[src/rtl/mips_fetch_pkg.sv]
// Shared fetch-stage types: word width, default reset PC
// and the redirect kind selected for the consumed instruction.
package mips_fetch_pkg;

  localparam int XLEN = 32;

  localparam logic [XLEN-1:0] RESET_PC_DEF = 32'h0000_0000;

  typedef enum logic [1:0] {
    SEQ,
    BR,
    J,
    JR
  } redir_e;

endpackage

[src/rtl/next_pc_calc.sv]
// Redirect selection and target arithmetic for the consumed instruction.
// Ports: pc_i (consumed PC), redirect requests/operands in, kind_o and target_o out.
module next_pc_calc
  import mips_fetch_pkg::*;
(
  input  logic [XLEN-1:0] pc_i,
  input  logic            branch_taken_i,
  input  logic [15:0]     branch_offset_i,
  input  logic            jump_i,
  input  logic [25:0]     jump_index_i,
  input  logic            jr_i,
  input  logic [XLEN-1:0] jr_target_i,
  output redir_e          kind_o,
  output logic [XLEN-1:0] target_o
);

  logic [XLEN-1:0] pc4;
  logic [XLEN-1:0] br_off;

  assign pc4    = pc_i + 32'd4;
  assign br_off = {{14{branch_offset_i[15]}}, branch_offset_i, 2'b00};

  always_comb begin
    kind_o = SEQ;
    if (jr_i) begin
      kind_o = JR;
    end else if (jump_i) begin
      kind_o = J;
    end else if (branch_taken_i) begin
      kind_o = BR;
    end
  end

  always_comb begin
    target_o = pc4;
    unique case (kind_o)
      BR:      target_o = pc4 + br_off;
      J:       target_o = {pc4[31:28], jump_index_i, 2'b00};
      // Word-align the register target.
      JR:      target_o = jr_target_i & ~32'h3;
      default: target_o = pc4;
    endcase
  end

endmodule

[src/rtl/instruction_fetch.sv]
// Fetch stage: PC register, IF/ID register and redirect handling.
// Ports: clk/rst, stall/out_ready flow control, branch/jump/jr redirects,
// im_addr/im_instr memory port, out_valid/out_instr/out_pc/out_pc_plus4 to decode.
// Build option: BRANCH_DELAY_SLOT_EN keeps the instruction after a redirect.
module instruction_fetch
  import mips_fetch_pkg::*;
#(
  parameter logic [XLEN-1:0] RESET_PC = RESET_PC_DEF
) (
  input  logic            clk,
  input  logic            rst,
  input  logic            stall,
  input  logic            out_ready,
  input  logic            branch_taken,
  input  logic [15:0]     branch_offset,
  input  logic            jump,
  input  logic [25:0]     jump_index,
  input  logic            jr,
  input  logic [XLEN-1:0] jr_target,
  output logic [XLEN-1:0] im_addr,
  input  logic [XLEN-1:0] im_instr,
  output logic            out_valid,
  output logic [XLEN-1:0] out_instr,
  output logic [XLEN-1:0] out_pc,
  output logic [XLEN-1:0] out_pc_plus4
);

  logic [XLEN-1:0] pc_q, pc_d;
  logic [XLEN-1:0] instr_q, instr_d;
  logic [XLEN-1:0] opc_q, opc_d;
  logic            valid_q, valid_d;
`ifdef BRANCH_DELAY_SLOT_EN
  logic            pend_q, pend_d;
  logic [XLEN-1:0] pend_tgt_q, pend_tgt_d;
`endif

  logic            fire;
  logic            load;
  logic            redirect;
  redir_e          kind;
  logic [XLEN-1:0] target;

  assign im_addr      = pc_q;
  assign out_valid    = valid_q;
  assign out_instr    = instr_q;
  assign out_pc       = opc_q;
  assign out_pc_plus4 = opc_q + 32'd4;

  assign fire     = valid_q & out_ready;
  assign load     = ~stall & (~valid_q | out_ready);
  assign redirect = fire & (kind != SEQ);

  next_pc_calc u_calc (
    .pc_i           (opc_q),
    .branch_taken_i (branch_taken),
    .branch_offset_i(branch_offset),
    .jump_i         (jump),
    .jump_index_i   (jump_index),
    .jr_i           (jr),
    .jr_target_i    (jr_target),
    .kind_o         (kind),
    .target_o       (target)
  );

  always_comb begin
    pc_d    = pc_q;
    instr_d = instr_q;
    opc_d   = opc_q;
    valid_d = valid_q;
`ifdef BRANCH_DELAY_SLOT_EN
    pend_d     = pend_q;
    pend_tgt_d = pend_tgt_q;
`endif

    if (load) begin
      instr_d = im_instr;
      opc_d   = pc_q;
      valid_d = 1'b1;
      pc_d    = pc_q + 32'd4;
    end else if (fire) begin
      valid_d = 1'b0;
    end

`ifdef BRANCH_DELAY_SLOT_EN
    if (redirect) begin
      if (load) begin
        // Word at old pc_q is the delay slot; fetch resumes at target.
        pc_d   = target;
        pend_d = 1'b0;
      end else begin
        // Decode drained under stall: remember target until next load.
        pend_d     = 1'b1;
        pend_tgt_d = target;
      end
    end else if (load && pend_q) begin
      pc_d   = pend_tgt_q;
      pend_d = 1'b0;
    end
`else
    if (redirect) begin
      // Squash the word fetched at old pc_q: leaves one bubble.
      pc_d    = target;
      instr_d = instr_q;
      opc_d   = opc_q;
      valid_d = 1'b0;
    end
`endif
  end

  always_ff @(posedge clk or posedge rst) begin
    if (rst) begin
      pc_q       <= RESET_PC;
      instr_q    <= '0;
      opc_q      <= '0;
      valid_q    <= 1'b0;
`ifdef BRANCH_DELAY_SLOT_EN
      pend_q     <= 1'b0;
      pend_tgt_q <= '0;
`endif
    end else begin
      pc_q       <= pc_d;
      instr_q    <= instr_d;
      opc_q      <= opc_d;
      valid_q    <= valid_d;
`ifdef BRANCH_DELAY_SLOT_EN
      pend_q     <= pend_d;
      pend_tgt_q <= pend_tgt_d;
`endif
    end
  end

endmodule

[config.mk]
export PLATFORM = ihp-sg13g2
export DESIGN_NAME = instruction_fetch
export DESIGN_NICKNAME = d
export VERILOG_FILES = /design/src/rtl/mips_fetch_pkg.sv /design/src/rtl/next_pc_calc.sv /design/src/rtl/instruction_fetch.sv
export SDC_FILE = /design/constraint.sdc
export NUM_CORES = 1
export LEC_CHECK = 0
export ABC_CLOCK_PERIOD_IN_PS = 2450
export BUFFER_PORTS_ARGS = -buffer_cell sg13g2_buf_2
export CORE_MARGIN = 25
export CORE_UTILIZATION = 50
export CTS_BUF_LIST = sg13g2_buf_8
export CTS_CLUSTER_SIZE = 7
export DETAILED_ROUTE_END_ITERATION = 8
export PLACE_DENSITY = 0.76
export SLEW_MARGIN = 10
export SYNTH_ARGS = -nofsm -noshare
export SYNTH_HDL_FRONTEND = slang
export SYNTH_SLANG_ARGS = --single-unit
[constraint.sdc]
create_clock -name clk -period 2.45 [get_ports clk]
set_input_delay 0 -clock clk [delete_from_list [all_inputs] [get_ports clk]]
set_output_delay 0 -clock clk [all_outputs]
set_load 0.005 [all_outputs]
==> reports/qor.csv, run 1 <==
metric;value;unit
Crit path arrival time;2.42;ns
All-Layer GR Usage;10.7;%
largest net degree at the start of global routing;17;
clock slew at reported path FFs;0.03;ns
Die ar.;47200;um2
Worst-Margin Slew;0.391;ns
Worst Hold Class;input pin to flop;
pwr dens;414;nW/um2
fin cells;1273;
post-DP HPWL;31700;um
FF-to-FF setup slack;0.14;ns
post-placement cell count;1194;
Synth cell types;36;
# DRC;0;
number of synthesized register bits;97;
max incr delay on CP;0.28;ns
worst rel slew slack;84.4;%
Tmin final;2.31;ns
Mapped Area;14000;um2
1st-iter DRT viols;518;
crit path kind;flop to flop;
Die Ht;217;um
Critical Path RT;2.56;ns
CP max-delay cell;dfrbpq_1;
largest family of logic cells by synthesized area;simple AND/OR/NAND/NOR gates;
via count;8131;
Worst IR Drop VDD;7.36;mV
Die W;217;um
Clock Skew;0.00813;ns
Power, Total;7.05;mW
Final Cell Area;17000;um2
CTS tree;done;
crit start category;flop;
Area after DPL;15800;um2
Final setup violation count;0;
RSZ-0062 raised after global routing;yes;
routed wire length;39400;um
diode count;0;
complex-gate fraction of the synthesized area;13.9;%
simple-gate portion of the synthesized area;24.0;%
crit end category;flop;
post-route ant nets;0;
sequential area share after synthesis;34.0;%
GP Congestion;0.545;
max-fanout violation count;1;
synthesized area per cell;14.8;um2
Routed WL per cell;31.0;um
area grow syn2layout;21.7;%
first-pass GRT wire length;58000;um
XOR/XNOR Fraction of Synth Area;9.34;%
via/cell ratio;6.39;
GRT overflow;0;
vias in the first global route;8039;
worst skew pair latency;0.23;ns
CTS H-Tree Depth;4;
I/O Buffers;239;
IO Count;242;
Max-cap violations;0;
# clock sinks;97;
Final #Nets;1373;
Syn Inst Count;947;
Row Count;43;
Root Buffer;buf_8;
n_taps;0;
crit-path max FO;8;
mux contribution to synthesized area;9.21;%
initial antenna violation count;0;
outcome;finished, violations left;
Max Root-Sink Buffers;2;
synth warn;1;
first drt pass iteration count;5;
Pins Over Slew Limit;0;
crit-path cells;and3_1 -> and4_2 -> xnor2_1 -> xnor2_1 -> nand3b_1 -> a21o_1 -> buf_1 -> a21oi_2 -> nand4_1 -> a21o_1 -> nand4_1;
share of cells above drive strength 1;21.5;%
FMAX;0.433;GHz
Num CTS Buffers;17;
failing checks;max-fanout violations;
Pleak;728;nW
final clock period utilization by the worst path;94.4;%
Final Hold Viols;0;
core area;27100;um2
Post-Syn Nets;1060;
starting density of the core;51.7;%
critical path: cells and delay by family, from the launching register on:
family / cells / cell delay [ns]
AND/OR/NAND/NOR: 5 / 0.88
AO/OA/AOI/OAI: 3 / 0.51
XOR/XNOR: 2 / 0.37
flip-flops: 1 / 0.28
buffers and inverters: 1 / 0.16
cells by family (layout without fill, tap and decap cells):
family / after synthesis / after routing
simple gates: 364 / 364
compound gates: 185 / 185
mux: 71 / 71
xor+xnor: 90 / 90
buf+inv: 140 / 466
flops: 97 / 97
registers in the layout, summed over array words and instances (netlist names):
signal / cells
out_valid: 1
out_pc: 32
out_instr: 32
im_addr: 32
area by class of cell:
cell class / instances / area, um2
Sequential cell: 97 / 4750
Timing Repair Buffer: 392 / 3650
Inverter: 42 / 230
Clock inverter: 15 / 81.6
Clock buffer: 17 / 401
Fill cell: 1464 / 10000
Multi-Input combinational cell: 710 / 7910
layer usage:
metal | track usage, % | wire (um) | share of wire (%)
Metal5 | 0 | 7 | 0.018
Metal4 | 0.174 | 1370 | 3.5
Metal3 | 15.8 | 16300 | 41
Metal2 | 28.2 | 21700 | 55
per-stage QoR:
stage | hold WS [ns] | setup TNS (ns) | util, % | setup slack (ns)
global placement | 0.192 | 0 | 58.4 | 0.232
CTS | 0.00579 | 0 | 62.6 | 0.170
detailed placement | 0.193 | 0 | 58.4 | 0.186
floorplan | 0.131 | 0 | - | 0.352
finish | 0.0273 | 0 | 62.9 | 0.138
global route | 0.00646 | -0.0106 | 62.9 | -0.0106
where the power goes:
part | internal (mW) | switching [mW] | total, mW
sequential | 2.76 | 0.374 | 3.13
combinational | 1.37 | 1.59 | 2.96
clock | 0.525 | 0.427 | 0.952
cell usage in the layout (no fill, tap or decap), types with 18 or more instances in the layout:
cell	n
nand4_1	39
o21ai_1	61
nor2_1	62
xor2_1	28
a21oi_1	49
and2_1	18
buf_2	246
buf_1	106
nor3_1	23
dlygate4sd3_1	40
nand3_1	51
a22oi_1	32
inv_1	56
dfrbpq_1	97
a221oi_1	24
xnor2_1	62
nand2_1	78
mux2_1	71
final timing paths:
kind                                                 from                         to  depth (start not counted)
worst max-delay path                out_pc[9]$_DFFE_PP0P_    im_addr[26]$_DFFE_PP0P_                         11
worst min-delay path                       jump_index[14]    im_addr[16]$_DFFE_PP0P_                          3
worst max register to register      out_pc[9]$_DFFE_PP0P_    im_addr[26]$_DFFE_PP0P_                         11
worst min register to register  out_instr[27]$_DFFE_PP0P_  out_instr[27]$_DFFE_PP0P_                          1
max in group asynchronous                             rst     out_pc[21]$_DFFE_PP0P_                          5
min in group asynchronous                             rst    im_addr[13]$_DFFE_PP0P_                          2
synth_stat cells:
| library cell | instances | area, um2 |
|---|---|---|
| or2_1 | 7 | 63.5 |
| a21oi_2 | 4 | 58.1 |
| dfrbpq_1 | 97 | 4750 |
| and2_1 | 18 | 163 |
| xnor2_1 | 62 | 900 |
| nand2b_2 | 1 | 14.5 |
| nor2_1 | 62 | 450 |
| a21oi_1 | 49 | 445 |
| a221oi_1 | 24 | 348 |
| nor4_1 | 14 | 152 |
| nor2b_1 | 10 | 90.7 |
| nor4_2 | 1 | 21.8 |
| nand4_1 | 39 | 425 |
| or4_1 | 7 | 102 |
| buf_8 | 12 | 283 |
| o21ai_1 | 61 | 553 |
| buf_16 | 4 | 181 |
| xor2_1 | 28 | 406 |
| nor3_1 | 23 | 209 |
| nand2_1 | 78 | 566 |
| inv_1 | 41 | 223 |
| a22oi_1 | 32 | 347 |
| a21o_1 | 15 | 191 |
| nand2b_1 | 15 | 136 |
| nand3_1 | 51 | 463 |
| nand3b_1 | 7 | 88.9 |
| and3_1 | 15 | 191 |
| or3_1 | 5 | 63.5 |
| nor3_2 | 1 | 16.3 |
| and4_1 | 9 | 131 |
| buf_4 | 6 | 87.1 |
| buf_2 | 8 | 72.6 |
| buf_1 | 68 | 494 |
| mux2_1 | 71 | 1290 |
| and2_2 | 1 | 10.9 |
| inv_2 | 1 | 7.26 |
what timing repair did:
item | 4_1_cts | 5_1_grt
endpoints found under the setup margin | 0 | 7
hold buffers | 40 | 0
setup buffers | 0 | 7
hold endpoints to repair | 38 | 0
resized for setup | 0 | 3
Note: power is estimated with default switching activity, not from simulation.
==> inputs of run 2 (changes only) <==
--- a/config.mk
+++ b/config.mk
@@ -7,6 +7,7 @@
 export LEC_CHECK = 0
 export ABC_CLOCK_PERIOD_IN_PS = 2450
 export BUFFER_PORTS_ARGS = -buffer_cell sg13g2_buf_2
+export CORE_ASPECT_RATIO = 1.75
 export CORE_MARGIN = 25
 export CORE_UTILIZATION = 50
 export CTS_BUF_LIST = sg13g2_buf_8
==> run 2 against run 1 <==
  * The flow still finishes with violations (max-fanout violations)
  * Critical endpoint is now im_addr[21]$_DFFE_PP0P_
  * Clock power increased by 2%
  * Total power rose by 0.35%
  * Final area grew 0.53%
  * Sequential share of layout area is 0.15 points lower
  * Highest routed layer unchanged
==> reports/qor.csv, run 2 (synthesis gave the netlist of run 1 again) <==
metric;value;unit
Place WS;0.0866;ns
# fillers;1469;
Worst IR Drop VDD;11.6;mV
outcome;finished, violations left;
Hold Slack;0.0233;ns
initial antenna violation count;0;
Pleak;758;nW
Row Count;58;
post-placement cell count;1208;
first drt pass iteration count;4;
GP Congestion;0.565;
share of cells above drive strength 1;21.4;%
Multi-input gate area;7900;um2
1st-iter DRT viols;701;
Worst-Margin Slew;0.426;ns
Tmin final;2.31;ns
DRT Metal2 WL;22200;um
Final Hold Viols;0;
final clock period utilization by the worst path;94.2;%
Util after Layout;62.1;%
Clock Skew;0.0129;ns
crit-path max FO;7;
All-Layer GR Usage;11.3;%
failing checks;max-fanout violations;
routed wire length;41400;um
Pins Over Slew Limit;0;
area grow syn2layout;22.3;%
via count;8325;
crit start category;flop;
Final setup violation count;0;
vias in the first global route;7887;
P_int;4.66;mW
Metal4 WL;3460;um
Power, Total;7.07;mW
# DRC;0;
pwr dens;413;nW/um2
largest net degree at the start of global routing;17;
Critical Path RT;2.57;ns
GRT overflow;0;
Switching Share;34.1;%
fin cells;1285;
Max-cap violations;0;
crit path kind;flop to flop;
Comb pwr share;42.0;%
uppermost layer routed;Metal5;
post-route ant nets;0;
max-fanout violation count;1;
Die Ht;271;um
FF+latch area;4750;um2
CTS tree;done;
crit end category;flop;
CTS H-Tree Depth;4;
Worst Hold Class;input pin to flop;
post-DP HPWL;33800;um
first-pass GRT wire length;60100;um
worst rel slew slack;83.0;%
Crit path arrival time;2.43;ns
n_taps;0;
FMAX;0.433;GHz
setup TNS;0;ns
most frequent cells in the layout;buf_2, buf_1, dfrbpq_1;
# clock sinks;97;
clock slew at reported path FFs;0.04;ns
Num CTS Buffers;17;
Final WS setup;0.142;ns
Metal3 WL;15800;um
clock group share of total power;13.7;%
IO Count;242;
Final Cell Area;17100;um2
diode count;0;
commonest non-fill, non-tap cell in the layout;buf_2;
worst skew pair latency;0.24;ns
part of the power in registers;44.3;%
Area after DPL;15900;um2
Root Buffer;buf_8;
Die ar.;47900;um2
via/cell ratio;6.48;
Sw Pwr;2.41;mW
I/O Buffers;239;
Max Root-Sink Buffers;2;
core area;27600;um2
Die W;176;um
Routed WL per cell;32.3;um
starting density of the core;50.8;%
Final #Nets;1385;
run 2: cell types whose count changed in the layout (fill, tap and decap cells not counted):
cell	change
buf_2	-3
nor4_2	-1
dlygate4sd3_1	-1
and3_2	+1
and3_1	-1
nor4_1	+1
buf_4	+4
buf_1	+12
run 2: layout make-up:
type                            count  share of cell area, %
Timing Repair Buffer              404                   21.9
Clock buffer                       17                   2.34
Inverter                           42                   1.35
Multi-Input combinational cell    710                   46.1
Sequential cell                    97                   27.8
Clock inverter                     15                  0.477
run 2: worst paths after layout:
path	from	to	slack [ns]	cells after the start
worst min register to register	out_instr[3]$_DFFE_PP0P_	out_instr[3]$_DFFE_PP0P_	0.32	1
worst max-delay path	out_pc[2]$_DFFE_PP0P_	im_addr[21]$_DFFE_PP0P_	0.14	12
max in group asynchronous	rst	out_instr[5]$_DFFE_PP0P_	1.54	5
worst min-delay path	jr_target[11]	im_addr[11]$_DFFE_PP0P_	0.02	3
worst max register to register	out_pc[2]$_DFFE_PP0P_	im_addr[21]$_DFFE_PP0P_	0.14	12
min in group asynchronous	rst	out_pc[16]$_DFFE_PP0P_	0.20	2
run 2: power groups by stage:
stage	registers, mW	logic (mW)	clock network, mW
after global routing	3.19	3.27	1.03
final	3.14	2.97	0.968
after floorplan	3.02	2.06	0
after CTS	3.13	2.96	0.978
after detailed placement	3.14	2.91	0
after global placement	3.13	2.87	0
run 2: routing by layer:
metal,GRT usage (%),up-vias
Metal5,0,-
Metal2,31.6,3828
Metal4,0.887,4
Metal1,-,4065
Metal3,14.9,428
run 2: repair_timing:
item	in CTS	in global routing
gates resized for setup	0	2
hold endpoints to repair	37	2
hold buffers	37	2
setup buffers	0	6
setup endpoints to repair	0	14
run 2: worst max-delay path, cell delays in order, from the launching register on:
cell and delay, ns:
dfrbpq_1 0.23, buf_1 0.14, o21ai_1 0.10, a221oi_1 0.18, buf_2 0.15, a21o_1 0.14, nand4_1 0.21, a21o_1 0.22
a21o_1 0.21, a21o_1 0.24, mux2_1 0.18, mux2_1 0.16, nand2_1 0.04
==> inputs of run 3 (changes only) <==
--- a/config.mk
+++ b/config.mk
@@ -9,11 +9,10 @@
 export BUFFER_PORTS_ARGS = -buffer_cell sg13g2_buf_2
 export CORE_ASPECT_RATIO = 1.75
 export CORE_MARGIN = 25
-export CORE_UTILIZATION = 50
+export CORE_UTILIZATION = 35
 export CTS_BUF_LIST = sg13g2_buf_8
 export CTS_CLUSTER_SIZE = 7
 export DETAILED_ROUTE_END_ITERATION = 8
-export PLACE_DENSITY = 0.76
 export SLEW_MARGIN = 10
 export SYNTH_ARGS = -nofsm -noshare
 export SYNTH_HDL_FRONTEND = slang
==> run 3 against run 2 <==
  * The run still ends with max-fanout violations unresolved
  * First-iteration DRC count increased by 5.7%
  * Sequential power about the same
  * Worst setup slack got worse by 0.0016 ns
  * Register-to-register slack about the same
  * Worst hold slack improved by 0.0018 ns
  * Utilization decreased by 19 points
  * Flip-flop and latch count unchanged
  * Non-clock buffer count unchanged
  * Global-route usage decreased by 2.5 points
  * Clock power decreased by 2%
  * Via count decreased by 2.1%
  * Clock-buffer cell count unchanged
==> reports/qor.csv, run 3 (synthesis gave the netlist of run 1 again) <==
metric;value;unit
outcome;finished, violations left;
failing checks;max-fanout violations;
# DRC;0;
Pins Over Slew Limit;0;
crit end category;flop;
commonest non-fill, non-tap cell in the layout;buf_2;
GP Congestion;0.554;
hold depth;5;
share of cells above drive strength 1;21.3;%
Sw Pwr;2.41;mW
I/O Buffers;239;
pwr dens;415;nW/um2
Max-cap violations;0;
CTS H-Tree Depth;4;
FMAX;0.433;GHz
clock slew at reported path FFs;0.03;ns
via count;8148;
worst skew pair latency;0.23;ns
Hold Slack;0.0252;ns
final clock period utilization by the worst path;94.3;%
Worst Hold Class;input pin to flop;
vias in the first global route;7942;
via/cell ratio;6.34;
Critical Path RT;2.56;ns
# clock sinks;97;
Multi-input gate area;7900;um2
post-route ant nets;0;
first drt pass iteration count;5;
setup TNS;0;ns
Row Count;69;
Final setup violation count;0;
Die W;201;um
Die ar.;63300;um2
most frequent cells in the layout;buf_2, buf_1, dfrbpq_1;
Max Root-Sink Buffers;2;
Root Buffer;buf_8;
All-Layer GR Usage;8.85;%
largest net degree at the start of global routing;17;
Final Cell Area;17100;um2
Comb pwr share;42.6;%
Num CTS Buffers;17;
first-pass GRT wire length;61200;um
1st-iter DRT viols;741;
routed wire length;43300;um
Area after DPL;16000;um2
worst rel slew slack;82.8;%
r2r worst-path depth;12;
GRT overflow;0;
Final #Nets;1385;
starting density of the core;35.7;%
area grow syn2layout;22.0;%
core area;39200;um2
Worst IR Drop VDD;12.4;mV
IO Count;242;
crit start category;flop;
Pleak;1460;nW
Routed WL per cell;33.7;um
part of the power in registers;44.0;%
initial antenna violation count;0;
# fillers;2497;
post-DP HPWL;36300;um
Final WS setup;0.140;ns
Switching Share;34.0;%
P_int;4.68;mW
Die Ht;315;um
FF+latch area;4750;um2
Place WS;0.0690;ns
Crit path arrival time;2.42;ns
RSZ-0062 raised after global routing;yes;
n_taps;0;
CTS tree;done;
clock group share of total power;13.4;%
Final Hold Viols;0;
Tmin final;2.31;ns
diode count;0;
Worst-Margin Slew;0.432;ns
crit-path max FO;6;
Clock Skew;0.00384;ns
crit path kind;flop to flop;
max-fanout violation count;1;
[run 3: area by class of cell]
type | count | area share, %
inverter | 42 | 1.35
multi-input combinational | 710 | 46.3
timing repair buffer | 404 | 21.7
clock buffer | 17 | 2.35
clock inverter | 15 | 0.478
sequential | 97 | 27.8
[run 3: metrics by stage]
step	instances	util, %	power (mW)
floorplan	947	-	5.08
global placement	1212	40.7	6.08
detailed placement	1212	40.7	6.11
CTS	1279	43.4	7.11
global route	1285	43.6	7.54
finish	1285	43.6	7.09
[run 3: metal layers]
metal   share of wire, %  global-route usage, %  wire (um)
Metal3                39                   11.9      16700
Metal5             0.025                      0         11
Metal2                56                   24.1      24000
Metal4               5.7                  0.791       2480
[run 3: what timing repair did]
action	CTS	global route
hold buffers	35	0
hold endpoints to repair	35	0
endpoints found under the setup margin	0	14
resized for setup	0	1
setup buffers	0	6
[run 3: worst paths after layout]
| path | from | end | slack, ns |
|---|---|---|---|
| min reg2reg | out_instr[28]$_DFFE_PP0P_ | out_instr[28]$_DFFE_PP0P_ | 0.31 |
| max | out_pc[2]$_DFFE_PP0P_ | im_addr[28]$_DFFE_PP0P_ | 0.14 |
| min | jr_target[3] | im_addr[3]$_DFFE_PP0P_ | 0.03 |
| max reg2reg | out_pc[2]$_DFFE_PP0P_ | im_addr[28]$_DFFE_PP0P_ | 0.14 |
| max in group asynchronous | rst | out_pc[6]$_DFFE_PP0P_ | 1.55 |
| min in group asynchronous | rst | out_instr[5]$_DFFE_PP0P_ | 0.15 |
[run 3: critical path: stages (launching register included)]
cell      delay (ns)
dfrbpq_1        0.22
nand3_1         0.24
buf_1           0.14
o21ai_1         0.15
and3_1          0.17
nand4_1         0.21
a21o_1          0.20
a21o_1          0.19
buf_1           0.15
a21oi_2         0.14
nand4_1         0.17
a21oi_1         0.11
nand3b_1        0.08
[run 3: power by group through the flow]
stage | sequential [mW] | clock, mW | combinational [mW]
global route | 3.17 | 1.03 | 3.34
finish | 3.12 | 0.951 | 3.02
detailed placement | 3.14 | 0 | 2.97
floorplan | 3.02 | 0 | 2.06
global placement | 3.13 | 0 | 2.95
CTS | 3.12 | 0.971 | 3.02
